The PDK used here is ASAP7 with modified .lib files: the timing, capacitance and power values were changed, while the .lef, .gds and wire RC files are unchanged. All results below are for the modified .lib, and differ from what the original PDK gives.

## src/rtl/hazard_ctrl_pkg.sv

```systemverilog
// hazard_ctrl_pkg: FSM states, register-number width and NOP encoding for hazard_ctrl
package hazard_ctrl_pkg;
    localparam int REG_W = 5;
    localparam logic [31:0] NOP = 32'h0000_0000;
    typedef enum logic [1:0] {RUN = 2'd0, STALL = 2'd1, FLUSH = 2'd2} state_t;
endpackage

```

## src/rtl/hazard_perf_cnt.sv

```systemverilog
// hazard_perf_cnt: wrapping stall, flush and busy event counters, cleared by rst
module hazard_perf_cnt #(
    parameter int CNT_W = 32
) (
    input  logic             clk,
    input  logic             rst,
    input  logic             stall_ev,
    input  logic             flush_ev,
    input  logic             busy_ev,
    output logic [CNT_W-1:0] stall_cnt,
    output logic [CNT_W-1:0] flush_cnt,
    output logic [CNT_W-1:0] busy_cnt
);
    always_ff @(posedge clk) begin
        if (rst) begin
            stall_cnt <= '0;
            flush_cnt <= '0;
            busy_cnt  <= '0;
        end else begin
            stall_cnt <= stall_cnt + CNT_W'(stall_ev);
            flush_cnt <= flush_cnt + CNT_W'(flush_ev);
            busy_cnt  <= busy_cnt + CNT_W'(busy_ev);
        end
    end
endmodule

```

## src/rtl/hazard_ctrl.sv

```systemverilog
// hazard_ctrl: load-use stall, MEM redirect flush and busy hold control; HAZARD_PERF_EN adds perf counters
module hazard_ctrl
    import hazard_ctrl_pkg::*;
#(
    parameter int CNT_W = 32
) (
    input  logic             clk,
    input  logic             rst,
    input  logic [REG_W-1:0] ifid_rs,
    input  logic [REG_W-1:0] ifid_rt,
    input  logic             ifid_uses_rt,
    input  logic             idex_MemRead,
    input  logic [REG_W-1:0] idex_rt,
    input  logic             mem_redirect,
    input  logic             mem_busy,
    output logic             pc_write,
    output logic             ifid_write,
    output logic             idex_write,
    output logic             exmem_write,
    output logic             pc_src,
    output logic             ifid_flush,
    output logic             idex_bubble,
    output logic             exmem_flush,
    output logic [1:0]       state
`ifdef HAZARD_PERF_EN
    ,
    output logic [CNT_W-1:0] stall_cnt,
    output logic [CNT_W-1:0] flush_cnt,
    output logic [CNT_W-1:0] busy_cnt
`endif
);
    state_t st;
    logic   lu, stall, go, redir;
    assign lu = idex_MemRead && idex_rt != '0 &&
                (idex_rt == ifid_rs || (ifid_uses_rt && idex_rt == ifid_rt));
    // lu is masked in STALL/FLUSH: ID/EX holds a bubble or IF/ID holds a NOP
    assign stall = st == RUN && lu;
    assign go    = !rst && !mem_busy;
    assign redir = go && mem_redirect;
    assign pc_write    = go && (mem_redirect || !stall);
    assign ifid_write  = pc_write;
    assign idex_write  = go;
    assign exmem_write = go;
    assign pc_src      = redir;
    assign ifid_flush  = rst || redir;
    assign idex_bubble = rst || (go && (mem_redirect || stall));
    assign exmem_flush = rst || redir;
    assign state       = st;
    always_ff @(posedge clk) begin
        if (rst) st <= RUN;
        else if (mem_busy) st <= st;
        else if (mem_redirect) st <= FLUSH;
        else if (stall) st <= STALL;
        else st <= RUN;
    end
`ifdef HAZARD_PERF_EN
    hazard_perf_cnt #(.CNT_W(CNT_W)) u_perf (
        .clk      (clk),
        .rst      (rst),
        .stall_ev (go && !mem_redirect && stall),
        .flush_ev (redir),
        .busy_ev  (!rst && mem_busy),
        .stall_cnt(stall_cnt),
        .flush_cnt(flush_cnt),
        .busy_cnt (busy_cnt)
    );
`endif
endmodule
```

## config.mk

```make
export PLATFORM = asap7
export DESIGN_NAME = hazard_ctrl
export DESIGN_NICKNAME = d
export VERILOG_FILES = /design/src/rtl/hazard_ctrl_pkg.sv /design/src/rtl/hazard_perf_cnt.sv /design/src/rtl/hazard_ctrl.sv
export SDC_FILE = /design/constraint.sdc
export NUM_CORES = 1
export LEC_CHECK = 0
export ABC_AREA = 1
export BUFFER_PORTS_ARGS = -buffer_cell BUFx4_ASAP7_75t_R
export CORE_AREA = 1 1 5.1 5.3
export CORNER = TC
export CTS_CLUSTER_SIZE = 20
export DETAILED_ROUTE_END_ITERATION = 7
export DIE_AREA = 0 0 6.1 6.3
export PLACE_DENSITY = 0.72
export SETUP_SLACK_MARGIN = 15.0
export SLEW_MARGIN = 20
export SYNTH_ARGS = -nofsm -noshare
export SYNTH_HDL_FRONTEND = slang
export SYNTH_SLANG_ARGS = --single-unit
export TC_NLDM_LIB_FILES = /design/modified/asap7sc7p5t_AO_RVT_TT_nldm_211120.lib /design/modified/asap7sc7p5t_INVBUF_RVT_TT_nldm_220122.lib /design/modified/asap7sc7p5t_OA_RVT_TT_nldm_211120.lib /design/modified/asap7sc7p5t_SIMPLE_RVT_TT_nldm_211120.lib /design/modified/asap7sc7p5t_SEQ_RVT_TT_nldm_220123.lib
```

## constraint.sdc

```tcl
# times in ps, capacitances in fF
create_clock -name clk -period 130 [get_ports clk]
set_input_delay 6.5 -clock clk [delete_from_list [all_inputs] [get_ports clk]]
set_output_delay 6.5 -clock clk [all_outputs]
set_load 2 [all_outputs]
```

## asap7_excerpts/config.mk

```make
# From asap7/config.mk (excerpt)
# A value set with ?= is a default, which the design's own settings replace.
export DONT_USE_CELLS          = *x1p*_ASAP7* *xp*_ASAP7*
export DONT_USE_CELLS          += SDF* ICG*
export PLACE_DENSITY ?= 0.60
export MIN_ROUTING_LAYER       ?= M2
export MIN_CLK_ROUTING_LAYER   ?= M4
export MAX_ROUTING_LAYER       ?= M7
```

## asap7_excerpts/tech.lef

```lef
# From asap7/lef/asap7_tech_1x_201209.lef (excerpt)
LAYER M2
  TYPE ROUTING ;
  DIRECTION HORIZONTAL ;
  WIDTH 0.018 ;
  PITCH 0.045 0.036 ;
END M2
LAYER M3
  TYPE ROUTING ;
  DIRECTION VERTICAL ;
  PITCH 0.036 ;
  WIDTH 0.018 ;
END M3
LAYER M4
  TYPE ROUTING ;
  DIRECTION HORIZONTAL ;
  PITCH 0.048 ;
  WIDTH 0.024 ;
END M4
LAYER M5
  TYPE ROUTING ;
  DIRECTION VERTICAL ;
  PITCH 0.048 ;
  WIDTH 0.024 ;
END M5
LAYER M6
  TYPE ROUTING ;
  DIRECTION HORIZONTAL ;
  PITCH 0.064 ;
  WIDTH 0.032 ;
END M6
LAYER M7
  TYPE ROUTING ;
  DIRECTION VERTICAL ;
  PITCH 0.064 ;
  WIDTH 0.032 ;
  TYPE ROUTING ;
  DIRECTION VERTICAL ;
END M7
# From asap7/lef/asap7sc7p5t_28_R_1x_220121a.lef (excerpt)
SITE asap7sc7p5t
  CLASS CORE ;
  SIZE 0.054 BY 0.270 ;
END asap7sc7p5t
```

## asap7_excerpts/setRC.tcl

```tcl
# From asap7/setRC.tcl (excerpt)
# kohm/um and fF/um, for estimates until the routed wires are extracted.
set_layer_rc -layer M2 -resistance 4.62311E-02 -capacitance 1.84542E-01
set_layer_rc -layer M3 -resistance 3.63251E-02 -capacitance 1.53955E-01
set_layer_rc -layer M4 -resistance 2.03083E-02 -capacitance 1.89434E-01
set_layer_rc -layer M5 -resistance 1.93005E-02 -capacitance 1.71593E-01
set_layer_rc -layer M6 -resistance 1.18619E-02 -capacitance 1.76146E-01
set_layer_rc -layer M7 -resistance 1.25311E-02 -capacitance 1.47030E-01
set_wire_rc -signal -resistance 3.23151E-02 -capacitance 1.73323E-01
set_wire_rc -clock -resistance 5.13971E-02 -capacitance 1.44549E-01
```

## asap7_excerpts/modified/cells.lib

```liberty
/* modified .lib: these are not the original PDK's values */
/* Excerpt of the modified library that the flow read. It holds, for a selection of cell families,
   the type with the most total area after synthesis of run 1. Some cells of the worst setup path
   after layout of run 1 are included. Some of that path's arcs have their delay table, with only
   the index points near the path's slews and loads. Where several tables fit an arc's edges, the
   slowest sets its delay; tables that set no delay on this path are left out. The other tables are
   samples, cut to their first index points. Units and nominal conditions, the same in each file,
   are given once. Everything else is left out. */
/* /design/modified/asap7sc7p5t_AO_RVT_TT_nldm_211120.lib (modified) */
library (asap7sc7p5t_AO_RVT_TT_nldm_211120) {
  delay_model : table_lookup;
  capacitive_load_unit (1,ff);
  leakage_power_unit : "1pW";
  time_unit : "1ps";
  voltage_unit : "1V";
  nom_voltage : 0.7;
  lu_table_template (delay_template_7x7_x1) {
    variable_1 : input_net_transition;
    variable_2 : total_output_net_capacitance;
  }
  power_lut_template (power_template_7x7_x1) {
    variable_1 : input_transition_time;
    variable_2 : total_output_net_capacitance;
  }
  cell (AOI21x1_ASAP7_75t_R) {
    area : 0.11664;
    leakage_power () {
      value : 64.7491;
    }
    pin (Y) {
      direction : output;
      function : "(!A1 * !B) + (!A2 * !B)";
      timing () {
        related_pin : "B";
        timing_sense : negative_unate;
        timing_type : combinational;
        when : "(A1 * !A2)";
        cell_rise (delay_template_7x7_x1) {
          index_1 ("5, 10");
          index_2 ("2.88, 5.76");
          values ( \
            "11.4943, 18.3356", \
            "12.4512, 19.2922" \
          );
        }
      }
      internal_power () {
        related_pin : "B";
        when : "(!A1 * !A2)";
        rise_power (power_template_7x7_x1) {
          index_1 ("5, 10");
          index_2 ("0.36, 0.72");
          values ( \
            "0.233364, 0.236996", \
            "0.228079, 0.232595" \
          );
        }
      }
    }
    pin (A1) {
      direction : input;
      capacitance : 1.15702;
    }
    pin (A2) {
      direction : input;
      capacitance : 1.00182;
    }
    pin (B) {
      direction : input;
      capacitance : 1.17974;
    }
  }
}
/* /design/modified/asap7sc7p5t_INVBUF_RVT_TT_nldm_220122.lib (modified) */
library (asap7sc7p5t_INVBUF_RVT_TT_nldm_211120) {
  lu_table_template (delay_template_7x7_x1) {
    variable_1 : input_net_transition;
    variable_2 : total_output_net_capacitance;
  }
  power_lut_template (power_template_7x7_x1) {
    variable_1 : input_transition_time;
    variable_2 : total_output_net_capacitance;
  }
  cell (BUFx2_ASAP7_75t_R) {
    area : 0.0729;
    leakage_power () {
      value : 61.3917;
    }
    pin (Y) {
      direction : output;
      function : "A";
    }
    pin (A) {
      direction : input;
      capacitance : 0.694563;
    }
  }
  cell (BUFx4f_ASAP7_75t_R) {
    area : 0.11664;
    pin (Y) {
      direction : output;
      function : "A";
      timing () {
        related_pin : "A";
        timing_sense : positive_unate;
        timing_type : combinational;
        cell_fall (delay_template_7x7_x1) {
          index_1 ("10, 20, 40");
          index_2 ("2.88, 5.76");
          values ( \
            "17.2377, 19.8462", \
            "20.4175, 23.0873", \
            "25.9419, 28.732" \
          );
        }
      }
    }
    pin (A) {
      direction : input;
      capacitance : 1.30545;
    }
  }
  cell (INVx1_ASAP7_75t_R) {
    area : 0.04374;
    leakage_power () {
      value : 30.6953;
    }
    pin (Y) {
      direction : output;
      function : "!A";
      internal_power () {
        related_pin : "A";
        rise_power (power_template_7x7_x1) {
          index_1 ("5, 10, 20");
          index_2 ("0.72, 1.44");
          values ( \
            "0.109418, 0.112281", \
            "0.104613, 0.107314", \
            "0.102928, 0.104636" \
          );
        }
      }
    }
    pin (A) {
      direction : input;
      capacitance : 0.650924;
    }
  }
  cell (INVx2_ASAP7_75t_R) {
    area : 0.05832;
    pin (Y) {
      direction : output;
      function : "!A";
      timing () {
        related_pin : "A";
        timing_sense : negative_unate;
        timing_type : combinational;
        cell_fall (delay_template_7x7_x1) {
          index_1 ("10, 20, 40, 80");
          index_2 ("1.44, 2.88");
          values ( \
            "3.58177, 4.82129", \
            "4.70159, 6.35893", \
            "6.1739, 8.4646", \
            "8.05531, 11.224" \
          );
        }
      }
    }
    pin (A) {
      direction : input;
      capacitance : 1.25245;
    }
  }
}
/* /design/modified/asap7sc7p5t_SIMPLE_RVT_TT_nldm_211120.lib (modified) */
library (asap7sc7p5t_SIMPLE_RVT_TT_nldm_211120) {
  lu_table_template (delay_template_7x7_x1) {
    variable_1 : input_net_transition;
    variable_2 : total_output_net_capacitance;
  }
  power_lut_template (power_template_7x7_x1) {
    variable_1 : input_transition_time;
    variable_2 : total_output_net_capacitance;
  }
  cell (NAND2x1_ASAP7_75t_R) {
    area : 0.08748;
    leakage_power () {
      value : 41.056;
    }
    pin (Y) {
      direction : output;
      function : "(!A) + (!B)";
      timing () {
        related_pin : "A";
        timing_sense : negative_unate;
        timing_type : combinational;
        cell_rise (delay_template_7x7_x1) {
          index_1 ("5, 10, 20");
          index_2 ("0.72, 1.44");
          values ( \
            "6.95266, 8.93867", \
            "8.10197, 10.1532", \
            "10.553, 12.5655" \
          );
        }
      }
      internal_power () {
        related_pin : "B";
        rise_power (power_template_7x7_x1) {
          index_1 ("5, 10, 20");
          index_2 ("0.72, 1.44, 2.88");
          values ( \
            "0.16675, 0.173383, 0.178755", \
            "0.16019, 0.165387, 0.171398", \
            "0.1537, 0.157654, 0.163644" \
          );
        }
      }
    }
    pin (A) {
      direction : input;
      capacitance : 0.910968;
    }
    pin (B) {
      direction : input;
      capacitance : 0.911105;
    }
  }
  cell (NOR2x1_ASAP7_75t_R) {
    area : 0.08748;
    leakage_power () {
      value : 51.6996;
    }
    pin (Y) {
      direction : output;
      function : "(!A * !B)";
      timing () {
        related_pin : "A";
        timing_sense : negative_unate;
        timing_type : combinational;
        cell_rise (delay_template_7x7_x1) {
          index_1 ("5, 10");
          index_2 ("0.72, 1.44, 2.88");
          values ( \
            "8.64141, 11.2537, 16.3999", \
            "10.0414, 12.6743, 17.8473" \
          );
        }
      }
    }
    pin (A) {
      direction : input;
      capacitance : 0.911238;
    }
    pin (B) {
      direction : input;
      capacitance : 0.925634;
    }
  }
  cell (OR3x1_ASAP7_75t_R) {
    area : 0.08748;
    leakage_power () {
      value : 80.0171;
    }
    pin (Y) {
      direction : output;
      function : "(A) + (B) + (C)";
      timing () {
        related_pin : "A";
        timing_sense : positive_unate;
        timing_type : combinational;
        cell_fall (delay_template_7x7_x1) {
          index_1 ("5, 10, 20");
          index_2 ("0.72, 1.44");
          values ( \
            "17.7646, 20.2449", \
            "18.4821, 20.9631", \
            "20.4626, 22.9376" \
          );
        }
      }
    }
    pin (A) {
      direction : input;
      capacitance : 0.538273;
    }
    pin (B) {
      direction : input;
      capacitance : 0.503286;
    }
    pin (C) {
      direction : input;
      capacitance : 0.503547;
    }
  }
  cell (XNOR2x1_ASAP7_75t_R) {
    area : 0.17496;
    leakage_power () {
      value : 192.849;
    }
    pin (Y) {
      direction : output;
      function : "(A * B) + (!A * !B)";
      timing () {
        related_pin : "A";
        timing_sense : positive_unate;
        timing_type : combinational;
        when : "B";
        cell_rise (delay_template_7x7_x1) {
          index_1 ("5, 10");
          index_2 ("0.72, 1.44");
          values ( \
            "16.2013, 18.0276", \
            "17.4078, 19.1539" \
          );
        }
      }
    }
    pin (A) {
      direction : input;
      capacitance : 1.7171;
    }
    pin (B) {
      direction : input;
      capacitance : 1.71348;
    }
  }
}
/* /design/modified/asap7sc7p5t_SEQ_RVT_TT_nldm_220123.lib (modified) */
library (asap7sc7p5t_SEQ_RVT_TT_nldm_220123) {
  lu_table_template (delay_template_7x7) {
    variable_1 : input_net_transition;
    variable_2 : total_output_net_capacitance;
  }
  cell (DFFHQNx1_ASAP7_75t_R) {
    area : 0.2916;
    leakage_power () {
      value : 117.166;
    }
    pin (QN) {
      direction : output;
      function : "IQN";
      timing () {
        related_pin : "CLK";
        timing_sense : non_unate;
        timing_type : rising_edge;
        cell_rise (delay_template_7x7) {
          index_1 ("5, 10");
          index_2 ("1.44, 2.88");
          values ( \
            "38.3013, 44.1742", \
            "39.5824, 45.4566" \
          );
        }
      }
    }
    pin (CLK) {
      direction : input;
      capacitance : 0.545946;
    }
    pin (D) {
      direction : input;
      capacitance : 0.642645;
    }
    ff (IQN,IQNN) {
      clocked_on : "CLK";
      next_state : "!D";
    }
  }
}
```

(results with the modified .lib)
# After elaboration in Yosys (flattened, before gate mapping)
# Index checks and enable logic that the tools add are counted.
dict set report totals {
  register_bits 2
  latchBits 0
  mem_bits_rw 0
  romBits 0
  in_bits 21
  mem_count 0
}
dict set report op_classes {
  addsub 0
  mul 0
  div_mod_pow 0
  n_lt_le_gt_ge 0
  eq_ne 2
  shifts 0
  mux 2
  bitwise_logic 0
  n_reduce_logical 18
}
# operator count
set op_table {}
lappend op_table {{equality test 5 bit} 2}
lappend op_table {{logical AND 1 bit} 8}
lappend op_table {{logical OR 1 bit} 5}
lappend op_table {{nonzero test 5 bit} 1}
lappend op_table {{logical NOT 1 bit} 3}
lappend op_table {{logical NOT 2 bit} 1}
lappend op_table {{2-to-1 mux 2 bit} 1}
lappend op_table {{2-to-1 mux 1 bit} 1}

# Logic depth before layout (Yosys ltp)
# Gate-level depths: netlist of run 1.
dict set report logic_depth {
  ltp_word 8
  ltp_mapped 7
}

# Worst setup path after synthesis of run 1
# Ideal clock, no wire load.
dict set report synth_path {
  path_kind {flip-flop to output port}
  startpoint {register st[0], in the netlist state[0]}
  endpoint {output pc_write}
  t_arrival_ps 122.0
  slack_ps 1.5
  stages_incl_launch_ff 7
  n_path_buf 1
  path_cell_list {DFFHQNx1 INVx2 OR3x1 AO21x1 AOI21x1 AOI21x1 BUFx2}
}
dict set report synth_via {
  elab_chain_cells 5
}
# element line_no
set synth_rtl {}
lappend synth_rtl {{start: declaration} hazard_ctrl.sv:32} ;# state_t st;
lappend synth_rtl {{start signal: assignment} hazard_ctrl.sv:51} ;# else if (mem_busy) st <= st;
lappend synth_rtl {{logical NOT 2 bit} hazard_ctrl.sv:37} ;# assign stall = st == RUN && lu;
lappend synth_rtl {{logical AND 1 bit} hazard_ctrl.sv:37}
lappend synth_rtl {{logical NOT 1 bit} hazard_ctrl.sv:40} ;# assign pc_write = go && (mem_redirect || !stall);
lappend synth_rtl {{logical OR 1 bit} hazard_ctrl.sv:40}
lappend synth_rtl {{logical AND 1 bit} hazard_ctrl.sv:40}
lappend synth_rtl {{end: declaration} hazard_ctrl.sv:16} ;# output logic pc_write,
# No other way between the ends.

# Worst setup path in the final report of run 1
dict set report layout_path {
  startpoint {register st[0], in the netlist state[0]}
  endpoint {output ifid_write}
}
dict set report layout_via {
  elab_chain_cells 5
}
# element line_no
set layout_rtl {}
lappend layout_rtl {{logical NOT 2 bit} hazard_ctrl.sv:37}
lappend layout_rtl {{logical AND 1 bit} hazard_ctrl.sv:37}
lappend layout_rtl {{logical NOT 1 bit} hazard_ctrl.sv:40}
lappend layout_rtl {{logical OR 1 bit} hazard_ctrl.sv:40}
lappend layout_rtl {{logical AND 1 bit} hazard_ctrl.sv:40}
lappend layout_rtl {{end: declaration} hazard_ctrl.sv:17} ;# output logic ifid_write,
# No other way between the ends.

# Use of the excerpt's cells after synthesis of run 1
# cell_type count total_area_um2
set synth_cell_usage {}
lappend synth_cell_usage {NAND2x1 19 1.662}
lappend synth_cell_usage {INVx1 19 0.831}
lappend synth_cell_usage {AOI21x1 6 0.700}
lappend synth_cell_usage {DFFHQNx1 2 0.583}
lappend synth_cell_usage {OR3x1 3 0.262}
lappend synth_cell_usage {INVx2 4 0.233}
lappend synth_cell_usage {BUFx2 3 0.219}
lappend synth_cell_usage {NOR2x1 2 0.175}
lappend synth_cell_usage {XNOR2x1 1 0.175}
lappend synth_cell_usage {{other types (7)} 11 1.443}
lappend synth_cell_usage {{all cells} 70 6.284}

# Cell delays on the worst setup path of the routed design of run 1
# Loads are pin plus wire capacitance. Wire resistance can move a delay away from a plain table lookup.
dict set report layout_launch {
  path_kind {flip-flop to output port}
  launch_clk_at_ps 29.1
}
# cell_type pins edges input_wire_delay_ps in_slew_ps fanout output_load_fF arc_delay_ps out_arrival_ps
set layout_path_arcs {}
lappend layout_path_arcs {DFFHQNx1 CLK->QN rise->rise 0.0 6.3 2 2.15 41.5 70.6}
lappend layout_path_arcs {INVx2 A->Y rise->fall 0.2 23.2 2 1.31 4.7 75.5}
lappend layout_path_arcs {OR3x1 A->Y fall->fall 0.1 4.9 1 0.69 17.6 93.2}
lappend layout_path_arcs {AO21x1 B->Y fall->fall 0.1 8.0 1 1.25 14.5 107.7}
lappend layout_path_arcs {AOI21x1 B->Y fall->rise 0.1 8.2 3 3.19 12.7 120.6}
lappend layout_path_arcs {AOI21x1 A2->Y rise->fall 0.3 21.2 2 2.78 10.7 131.5}
lappend layout_path_arcs {BUFx4f A->Y fall->fall 0.3 14.6 1 2.26 18.1 149.8}
dict set report layout_path_end {
  t_arrival_ps 150.1
  required_time_ps 123.5
  slack_ps -26.6
}

(results with the modified .lib)
==> impl_metrics.csv, run 1 <==
group,metric,value,unit
clock_network,clk_path_buf_depth,2,
timing,slew_headroom,92.7,%
clock_network,numCtsBuffers,3,
finish,drive_gt1_share,42.2,%
critical_path,critPathCaptureType,"output pin",
synth,synth_warnings,1,
timing,slew_viol_final,0,
placement,post-place-ws,-0.174,ps
synth,synthesis.nets,91,
clock_network,clkSlewWorstSetupHoldPaths,6,ps
pwr,power_density,9160,mW/mm^2
floorplan,io_pins,31,
critical_path,crit_top_cell,"AOI21x1",
finish,antenna_cells,0,
clock_network,cts_root_buf,"BUFx2",
drt,routed_wl,136,um
global_route,grt_pass1_wl,238,um
floorplan,design.core.area,16.4,um^2
drt,routed_via_density,4.53,
critical_path,cp_max_fo,3,
drt,drtIter0Drc,0,
timing,holdWs,1.34,ps
global_route,grt_max_degree,5,
finish,nets,125,
synth,yosysUniqueCellTypes,16,
placement,postPlaceCellArea,10.1,um^2
timing,grt_setup_unrepaired,"true",
clock_network,clock_latency,29,ps
synth,async_reset_ff_share,0,%
finish,final_common_cell,"BUFx4",
timing,fin_ws,-26.6,ps
synth,yosysSeqAreaShare,9.28,%
min_path,hold-path-cell-count,4,
clock_network,cts_tree,"built",
drt,first_pass_iters,1,
timing,worstMarginPinSlew,23.2,ps
floorplan,die_h,6.30,um
finish,syn_to_final_growth,66.6,%
timing,final.setup_skew,0.783,ps
finish,design_area,10.5,um^2
floorplan,fp.dieW,6.10,um
placement,place.gp.congestion,0.536,
drt,drc,0,
critical_path,startpoint_type,"flip-flop",
global_route,grt_util_all_layers,4.83,%
placement,portBuffers,30,
drt,vias,598,
drt,antenna_left,0,
synth,synth-seq-cells,2,
drt,wl_per_cell,1.03,um
global_route,grt_pass1_vias,628,
floorplan,initial_core_util,38.3,%
placement,dpl.hpwl,131,um
timing,hold_viol_final,0,
critical_path,required,124,ps
synth,syn_area_per_cell,0.0898,um^2
pwr,total_leakage_power,4.36,nW
min_path,hp-class,"primary input to flip-flop",
finish,largest_reg_flops,2,
floorplan,dieArea,38.4,um^2
global_route,grt_remaining_overflow,0,
critical_path,rr_worst_depth,7,
pwr,ir_drop,1960,uV
synth,synthFlopType,"DFFHQNx1",
clock_network,htreeDepth,1,
timing,fin_crit,157,ps
finish,layout_common_cells,"27 x BUFx4, 19 x INVx1, 19 x NAND2x1",
critical_path,path_cells,"INVx2 -> OR3x1 -> AO21x1 -> AOI21x1 -> AOI21x1 -> BUFx4f",
timing,fmax,6390,MHz
critical_path,cp_data_arrival_time,150,ps
critical_path,cp_slowest_cell,"DFFHQNx1",
timing,setup_violations,4,
run_status,violations,"negative setup slack",
critical_path,crit_path_max_incr_delay,41,ps
run,max_cap_violations,0,
synth,syn-cell-area,6.28,um^2
synth,synthCells,70,
floorplan,std_cell_rows,15,
timing,finalCritPeriodShare,120,%
clock_network,clock-sinks,2,
run_status,status,"complete, but fails checks",
critical_path,crit_type,"flip-flop to output pin",
layer usage:
layer / share of wire, % / wire [um] / GRT usage, % / up-vias
M1: - / - / - / 265
M2: 32 / 43 / 8.16 / 283
M3: 43 / 58 / 9.11 / 39
M4: 19 / 26 / 4.36 / 11
M5: 5.9 / 8 / 2.29 / 0
M6: 0 / 0 / 0 / 0
M7: 0 / 0 / 0 / -
cells by family after synthesis:
kind of cell           after synthesis  synth area share [%]
flip-flops                           2                  9.28
XOR/XNOR                             1                  2.78
AND/OR/NAND/NOR                     29                  44.5
AO/OA/AOI/OAI                       11                  21.8
buffers and inverters               27                  21.6
layout make-up:
type / instances / area, um^2
multi-input combinational: 41 / 4.34
timing repair buffer: 32 / 3.31
sequential: 2 / 0.583
inverter: 24 / 1.14
tap: 30 / 0.875
fill: 107 / 5.93
clock buffer: 3 / 0.219
path summary, 6_finish.rpt:
| path | startpoint | end | slack (ps) |
|---|---|---|---|
| worst min register to register | state[1] | state[1] | 46 |
| worst min-delay path | mem_busy | state[0] | 1 |
| worst max register to register | state[1] | state[0] | -1 |
| worst max-delay path | state[0] | ifid_write | -27 |
repair_timing:
item                                    4_1_cts  5_1_grt
pin swaps                                     2        2
endpoints found under the setup margin        4        4
hold buffers                                  0        0
resized for setup                             4        0
setup buffers                                 1        0
cells in the mapped netlist, types with 2 or more instances:
master	n	area [um^2]
AOI22x1	4	0.583
NAND2x1	19	1.66
INVx2	4	0.233
NAND3x1	2	0.321
INVx1	19	0.831
OR3x1	3	0.262
AOI21x1	6	0.700
NOR2x1	2	0.175
BUFx2	3	0.219
DFFHQNx1	2	0.583
worst max-delay path, delay by kind of cell (launching register included):
family / cells / cell delay [ps]
AOI/OAI and AO/OA: 3 / 38
buffers and inverters: 2 / 23
DFF: 1 / 41
and+or+nand+nor: 1 / 18
report_power, final:
part | internal (W) | switching, W
Sequential | 0.0000165 | 0.000000754
Clock | 0.0000143 | 0.0000103
Combinational | 0.0000234 | 0.0000307
Total | 0.0000542 | 0.0000417
per-stage QoR:
stage               power (W)  setup TNS (ps)  instances  utilization (%)
finish              0.0000959           -76.5        132             63.8
global route         0.000100           -92.7        132             63.8
CTS                 0.0000969           -86.1        132             63.8
detailed placement  0.0000712          -0.201        128             61.5
global placement    0.0000708               0        128             61.5
floorplan           0.0000466               0         70                -
Power figures use the tool's default switching activity.
==> run 2, diff against run 1 <==
Settings changed: CTS_BUF_LIST set to BUFx8_ASAP7_75t_R.
(results with the modified .lib)
==> run 2 against run 1 <==
Against the previous run: the run still ends with negative setup slack unresolved; clock-buffer cell count is the same; worst hold slack better by 9.5 ps; critical path depth unchanged; sequential share of layout area decreased by 0.34 points.
==> impl_metrics.csv, run 2 (synthesized netlist as in run 1, its figures left out) <==
group,metric,value,unit
critical_path,cp_max_fo,3,
timing,hold_viol_final,0,
placement,portBuffers,30,
timing,fin_crit,164,ps
clock_network,htreeDepth,1,
finish,layout_common_cells,"27 x BUFx4, 19 x INVx1, 19 x NAND2x1",
pwr,power_density,12200,mW/mm^2
global_route,grt_pass1_wl,261,um
run_status,violations,"negative setup slack",
floorplan,die_h,6.30,um
floorplan,fp.dieW,6.10,um
critical_path,path_cells,"INVx2 -> OR3x1 -> AO21x1 -> AOI21x1 -> AOI21x1 -> BUFx4f",
critical_path,cpLargestDelayFamily,"flip-flops",
drt,first_pass_iters,1,
global_route,grt_busiest_layer,"M3",
placement,dpl.hpwl,131,um
finish,final_common_cell,"BUFx4",
pwr,total_leakage_power,4.76,nW
timing,setup_violations,4,
global_route,grt_util_all_layers,5.34,%
clock_network,clock_latency,36,ps
finish,syn_to_final_growth,77.3,%
critical_path,cp_data_arrival_time,157,ps
timing,slew_headroom,92.6,%
drt,drtIter0Drc,0,
critical_path,r2r-end,"state[0]",
floorplan,io_pins,31,
drt,routed_wl,153,um
placement,place.gp.congestion,0.536,
critical_path,crit_path_max_incr_delay,42,ps
min_path,min_from,"rst",
drt,wl_per_cell,1.12,um
critical_path,startpoint_type,"flip-flop",
placement,post-place-ws,-0.174,ps
finish,antenna_cells,0,
run_status,status,"complete, but fails checks",
critical_path,critPathCaptureType,"output pin",
critical_path,reg2reg_slack,-2,ps
drt,routed_via_density,4.69,
clock_network,cts_tree,"built",
finish,design_area,11.1,um^2
min_path,holdPathEnd,"state[0]",
timing,slew_viol_final,0,
placement,postPlaceCellArea,10.1,um^2
timing,grt_setup_unrepaired,"true",
critical_path,crit_top_cell,"AOI21x1",
floorplan,initial_core_util,38.3,%
critical_path,rr_worst_depth,7,
clock_network,clkSlewWorstSetupHoldPaths,7,ps
critical_path,reg2reg_from,"state[0]",
critical_path,cp_slowest_cell,"DFFHQNx1",
timing,fmax,6110,MHz
floorplan,std_cell_rows,15,
global_route,grt_use_m3,10.4,%
clock_network,cts_root_buf,"BUFx8",
timing,finalCritPeriodShare,126,%
critical_path,crit_buf_inv,2,
finish,drive_gt1_share,44.9,%
global_route,gr-usage-m2,8.67,%
timing,final.setup_skew,0.199,ps
drt,drc,0,
pwr,ir_drop,3040,uV
clock_network,clk_path_buf_depth,2,
clock_network,numCtsBuffers,3,
global_route,grt_pass1_vias,677,
floorplan,design.core.area,16.4,um^2
clock_network,clock-sinks,2,
floorplan,dieArea,38.4,um^2
critical_path,required,124,ps
run,max_cap_violations,0,
finish,nets,130,
timing,fin_ws,-33.6,ps
global_route,grt.m4_usage,4.70,%
drt,antenna_left,0,
drt,vias,643,
min_path,hp-class,"primary input to flip-flop",
min_path,hold-path-cell-count,5,
timing,worstMarginPinSlew,23.7,ps
global_route,grt_remaining_overflow,0,
finish,largest_reg_flops,2,
global_route,grt_max_degree,5,
critical_path,crit_type,"flip-flop to output pin",
==> run 2: final cells by class <==
class | count | area (um^2)
Tap cell | 30 | 0.875
Sequential cell | 2 | 0.583
Inverter | 24 | 1.14
Clock buffer | 3 | 0.525
Multi-Input combinational cell | 41 | 4.34
Fill cell | 104 | 5.26
Timing Repair Buffer | 37 | 3.67
==> run 2: metal layers <==
metal  routed length, um  share of wire (%)
M2                    46                 30
M3                    72                 47
M4                    26                 17
M5                     8                5.2
M6                     0                  0
M7                     0                  0
==> run 2: how the worst max path moves through the flow <==
stage,startpoint,endpoint,cells past startpoint
CTS,state[0],ifid_write,6
finish,state[0],ifid_write,6
global placement,state[0],pc_write,6
floorplan,state[0],pc_write,6
global route,state[1],ifid_write,6
detailed placement,state[0],ifid_write,6
==> run 2: timing repair <==
item                       CTS  global route
setup endpoints to repair    4             4
hold buffers                 4             1
setup buffers                1             1
gates resized for setup      4             0
pin swaps                    2             3
hold endpoints to repair     2             1
cloned                       0             0
==> run 2: per-stage QoR <==
step | setup TNS, ps | util [%] | instances | power (W) | hold slack, ps
2_1_floorplan | 0 | - | 70 | 0.0000466 | 8.36
3_3_place_gp | 0 | 61.5 | 128 | 0.0000708 | 31.0
3_5_place_dp | -0.201 | 61.5 | 128 | 0.0000712 | 31.7
4_1_cts | -105 | 67.5 | 136 | 0.000137 | 0.0157
5_1_grt | -112 | 67.9 | 137 | 0.000142 | 12.2
6_report | -98.3 | 67.9 | 137 | 0.000136 | 10.8
==> run 2: worst reg2reg max path, stage delays in order (launching register included) <==
cell      delay [ps]
DFFHQNx1          42
INVx2              5
OR3x1             18
AO21x1            15
AOI21x1           13
BUFx3             18
NAND2x1            6
AOI21x1            7
==> run 2: report_power, final <==
part	switching [W]	internal [W]	total [W]
registers	0.000000772	0.0000164	0.0000172
logic	0.0000319	0.0000247	0.0000566
clock network	0.0000144	0.0000480	0.0000624
total	0.0000471	0.0000892	0.000136
==> run 3, diff against run 2 <==
==> constraint.sdc (replaced) <==
# times in ps, capacitances in fF
create_clock -name clk -period 130 [get_ports clk]
set_input_delay 6.5 -clock clk [delete_from_list [all_inputs] [get_ports clk]]
set_output_delay 6.5 -clock clk [all_outputs]
set_load 0.5 [all_outputs]
(results with the modified .lib)
==> run 3 against run 2 <==
Against the previous run: setup slack improved by 0.68 ps; critical path depth unchanged; first-iteration DRC count increased by 3; wire length decreased by 7.2%; utilization unchanged; critical endpoint unchanged; non-clock buffer count unchanged; fmax increased by 0.42%; worst hold slack got worse by 0.81 ps; clock power increased by 3%; clock skew increased by 0.25 ps; the run still ends with negative setup slack unresolved; flip-flop and latch count unchanged; final cell count unchanged.
==> impl_metrics.csv, run 3 (synthesized netlist as in run 1, its figures left out) <==
group,metric,value,unit
drt,m2_length,41,um
critical_path,cp_max_fo,3,
finish,nets,130,
timing,setup_violations,4,
drt,antenna_left,0,
placement,dpl.cell_count,128,
clock_network,clock_latency,36,ps
drt,routed_wl,142,um
finish,largest_reg_flops,2,
critical_path,cp_slowest_cell,"DFFHQNx1",
critical_path,crit_path_max_incr_delay,42,ps
global_route,grt_max_degree,5,
clock_network,htreeDepth,1,
placement,portBuffers,30,
critical_path,cp_data_arrival_time,156,ps
clock_network,numCtsBuffers,3,
timing,finalCritPeriodShare,125,%
run_status,status,"complete, but fails checks",
timing,final.setup_skew,0.447,ps
global_route,grt_remaining_overflow,0,
critical_path,reg2reg_slack,-3,ps
timing,fin_crit,163,ps
finish,layout_common_cells,"27 x BUFx4, 19 x INVx1, 19 x NAND2x1",
floorplan,std_cell_rows,15,
clock_network,cts_tree,"built",
timing,worstMarginPinSlew,24.2,ps
floorplan,io_pins,31,
floorplan,die_h,6.30,um
critical_path,r2r-end,"state[0]",
clock_network,clock-sinks,2,
drt,drtIter0Drc,3,
min_path,min_from,"rst",
finish,final_common_cell,"BUFx4",
floorplan,initial_core_util,38.3,%
min_path,hold-path-cell-count,5,
critical_path,path_cells,"INVx2 -> OR3x1 -> AO21x1 -> AOI21x1 -> AOI21x1 -> BUFx4f",
finish,drive_gt1_share,44.9,%
placement,place.gp.congestion,0.530,
pwr,total_leakage_power,4.76,nW
floorplan,design.core.area,16.4,um^2
finish,fin_util,67.9,%
finish,antenna_cells,0,
critical_path,rr_worst_depth,7,
min_path,hp-class,"primary input to flip-flop",
timing,setup_tns,-98.1,ps
timing,fmax,6140,MHz
floorplan,dieArea,38.4,um^2
pwr,power_density,12100,mW/mm^2
clock_network,clk_path_buf_depth,2,
global_route,grt_pass1_wl,253,um
floorplan,fp.dieW,6.10,um
run,max_cap_violations,0,
clock_network,cts_root_buf,"BUFx8",
placement,postPlaceCellArea,10.1,um^2
timing,slew_headroom,92.4,%
drt,wl_per_cell,1.04,um
critical_path,startpoint_type,"flip-flop",
global_route,grt_util_all_layers,5.30,%
critical_path,crit_type,"flip-flop to output pin",
critical_path,required,124,ps
min_path,holdPathEnd,"state[0]",
timing,grt_setup_unrepaired,"true",
drt,vias,606,
critical_path,critPathCaptureType,"output pin",
timing,hold_viol_final,0,
drt,routed_via_density,4.42,
drt,m3_length,63,um
finish,design_area,11.1,um^2
global_route,grt_pass1_vias,715,
placement,dpl.hpwl,126,um
timing,slew_viol_final,0,
timing,holdWs,9.99,ps
drt,drc,0,
clock_network,clkSlewWorstSetupHoldPaths,7,ps
finish,syn_to_final_growth,77.3,%
finish,final_cells,137,
timing,fin_ws,-32.9,ps
pwr,ir_drop,4320,uV
critical_path,crit_top_cell,"AOI21x1",
finish,fillers,97,
critical_path,reg2reg_from,"state[1]",
drt,first_pass_iters,2,
run_status,violations,"negative setup slack",
drt,dr_wl_m4,26,um
## run 3: cell counts in the layout (fill, tap and decap cells not counted)
No cell type changed its count.
## run 3: what timing repair did
action,4_1_cts,5_1_grt
hold endpoints to repair,2,0
gates cloned,0,0
setup endpoints to repair,4,4
setup buffers,1,1
pin swaps,2,3
hold buffers,5,0
resized for setup,4,0
## run 3: layer usage
| layer | share of wire, % | global-route usage [%] |
|---|---|---|
| M5 | 7.0 | 3.16 |
| M3 | 44 | 10.3 |
| M7 | 0 | 0 |
| M6 | 0 | 0 |
| M2 | 29 | 7.74 |
| M4 | 18 | 5.05 |
## run 3: worst max path at each step
stage / from / endpoint / slack, ps / cells past startpoint
5_1_grt: state[0] / ifid_write / -38 / 6
2_1_floorplan: state[0] / pc_write / 11 / 6
3_5_place_dp: state[0] / pc_write / 2 / 6
4_1_cts: state[0] / pc_write / -34 / 6
3_3_place_gp: state[0] / pc_write / 3 / 6
6_report: state[0] / ifid_write / -33 / 6
## run 3: stage by stage
stage | worst slack (ps) | total power (W)
2_1_floorplan | 11.0 | 0.0000434
3_3_place_gp | 3.23 | 0.0000677
3_5_place_dp | 1.76 | 0.0000680
4_1_cts | -33.8 | 0.000135
5_1_grt | -38.4 | 0.000141
6_report | -32.9 | 0.000134
## run 3: cell type report
| cell class | instances | area [um^2] | share of cell area, % |
|---|---|---|---|
| repair buffers | 37 | 3.67 | 33.0 |
| flip-flops and latches | 2 | 0.583 | 5.24 |
| inverters | 24 | 1.14 | 10.2 |
| multi-input cells | 41 | 4.34 | 39.0 |
| well taps | 30 | 0.875 | 7.85 |
| clock buffers | 3 | 0.525 | 4.71 |
## run 3: critical path: cells and delay by family, from the launching register on
family	cells	cell delay (ps)
and+or+nand+nor	1	18
DFF	1	42
AOI/OAI and AO/OA	3	38
buffers and inverters	2	22
## run 3: where the power goes
group          leakage (nW)  internal [W]  switching [W]
combinational          4.21     0.0000246      0.0000284
sequential            0.230     0.0000164    0.000000810
clock                 0.322     0.0000481      0.0000160
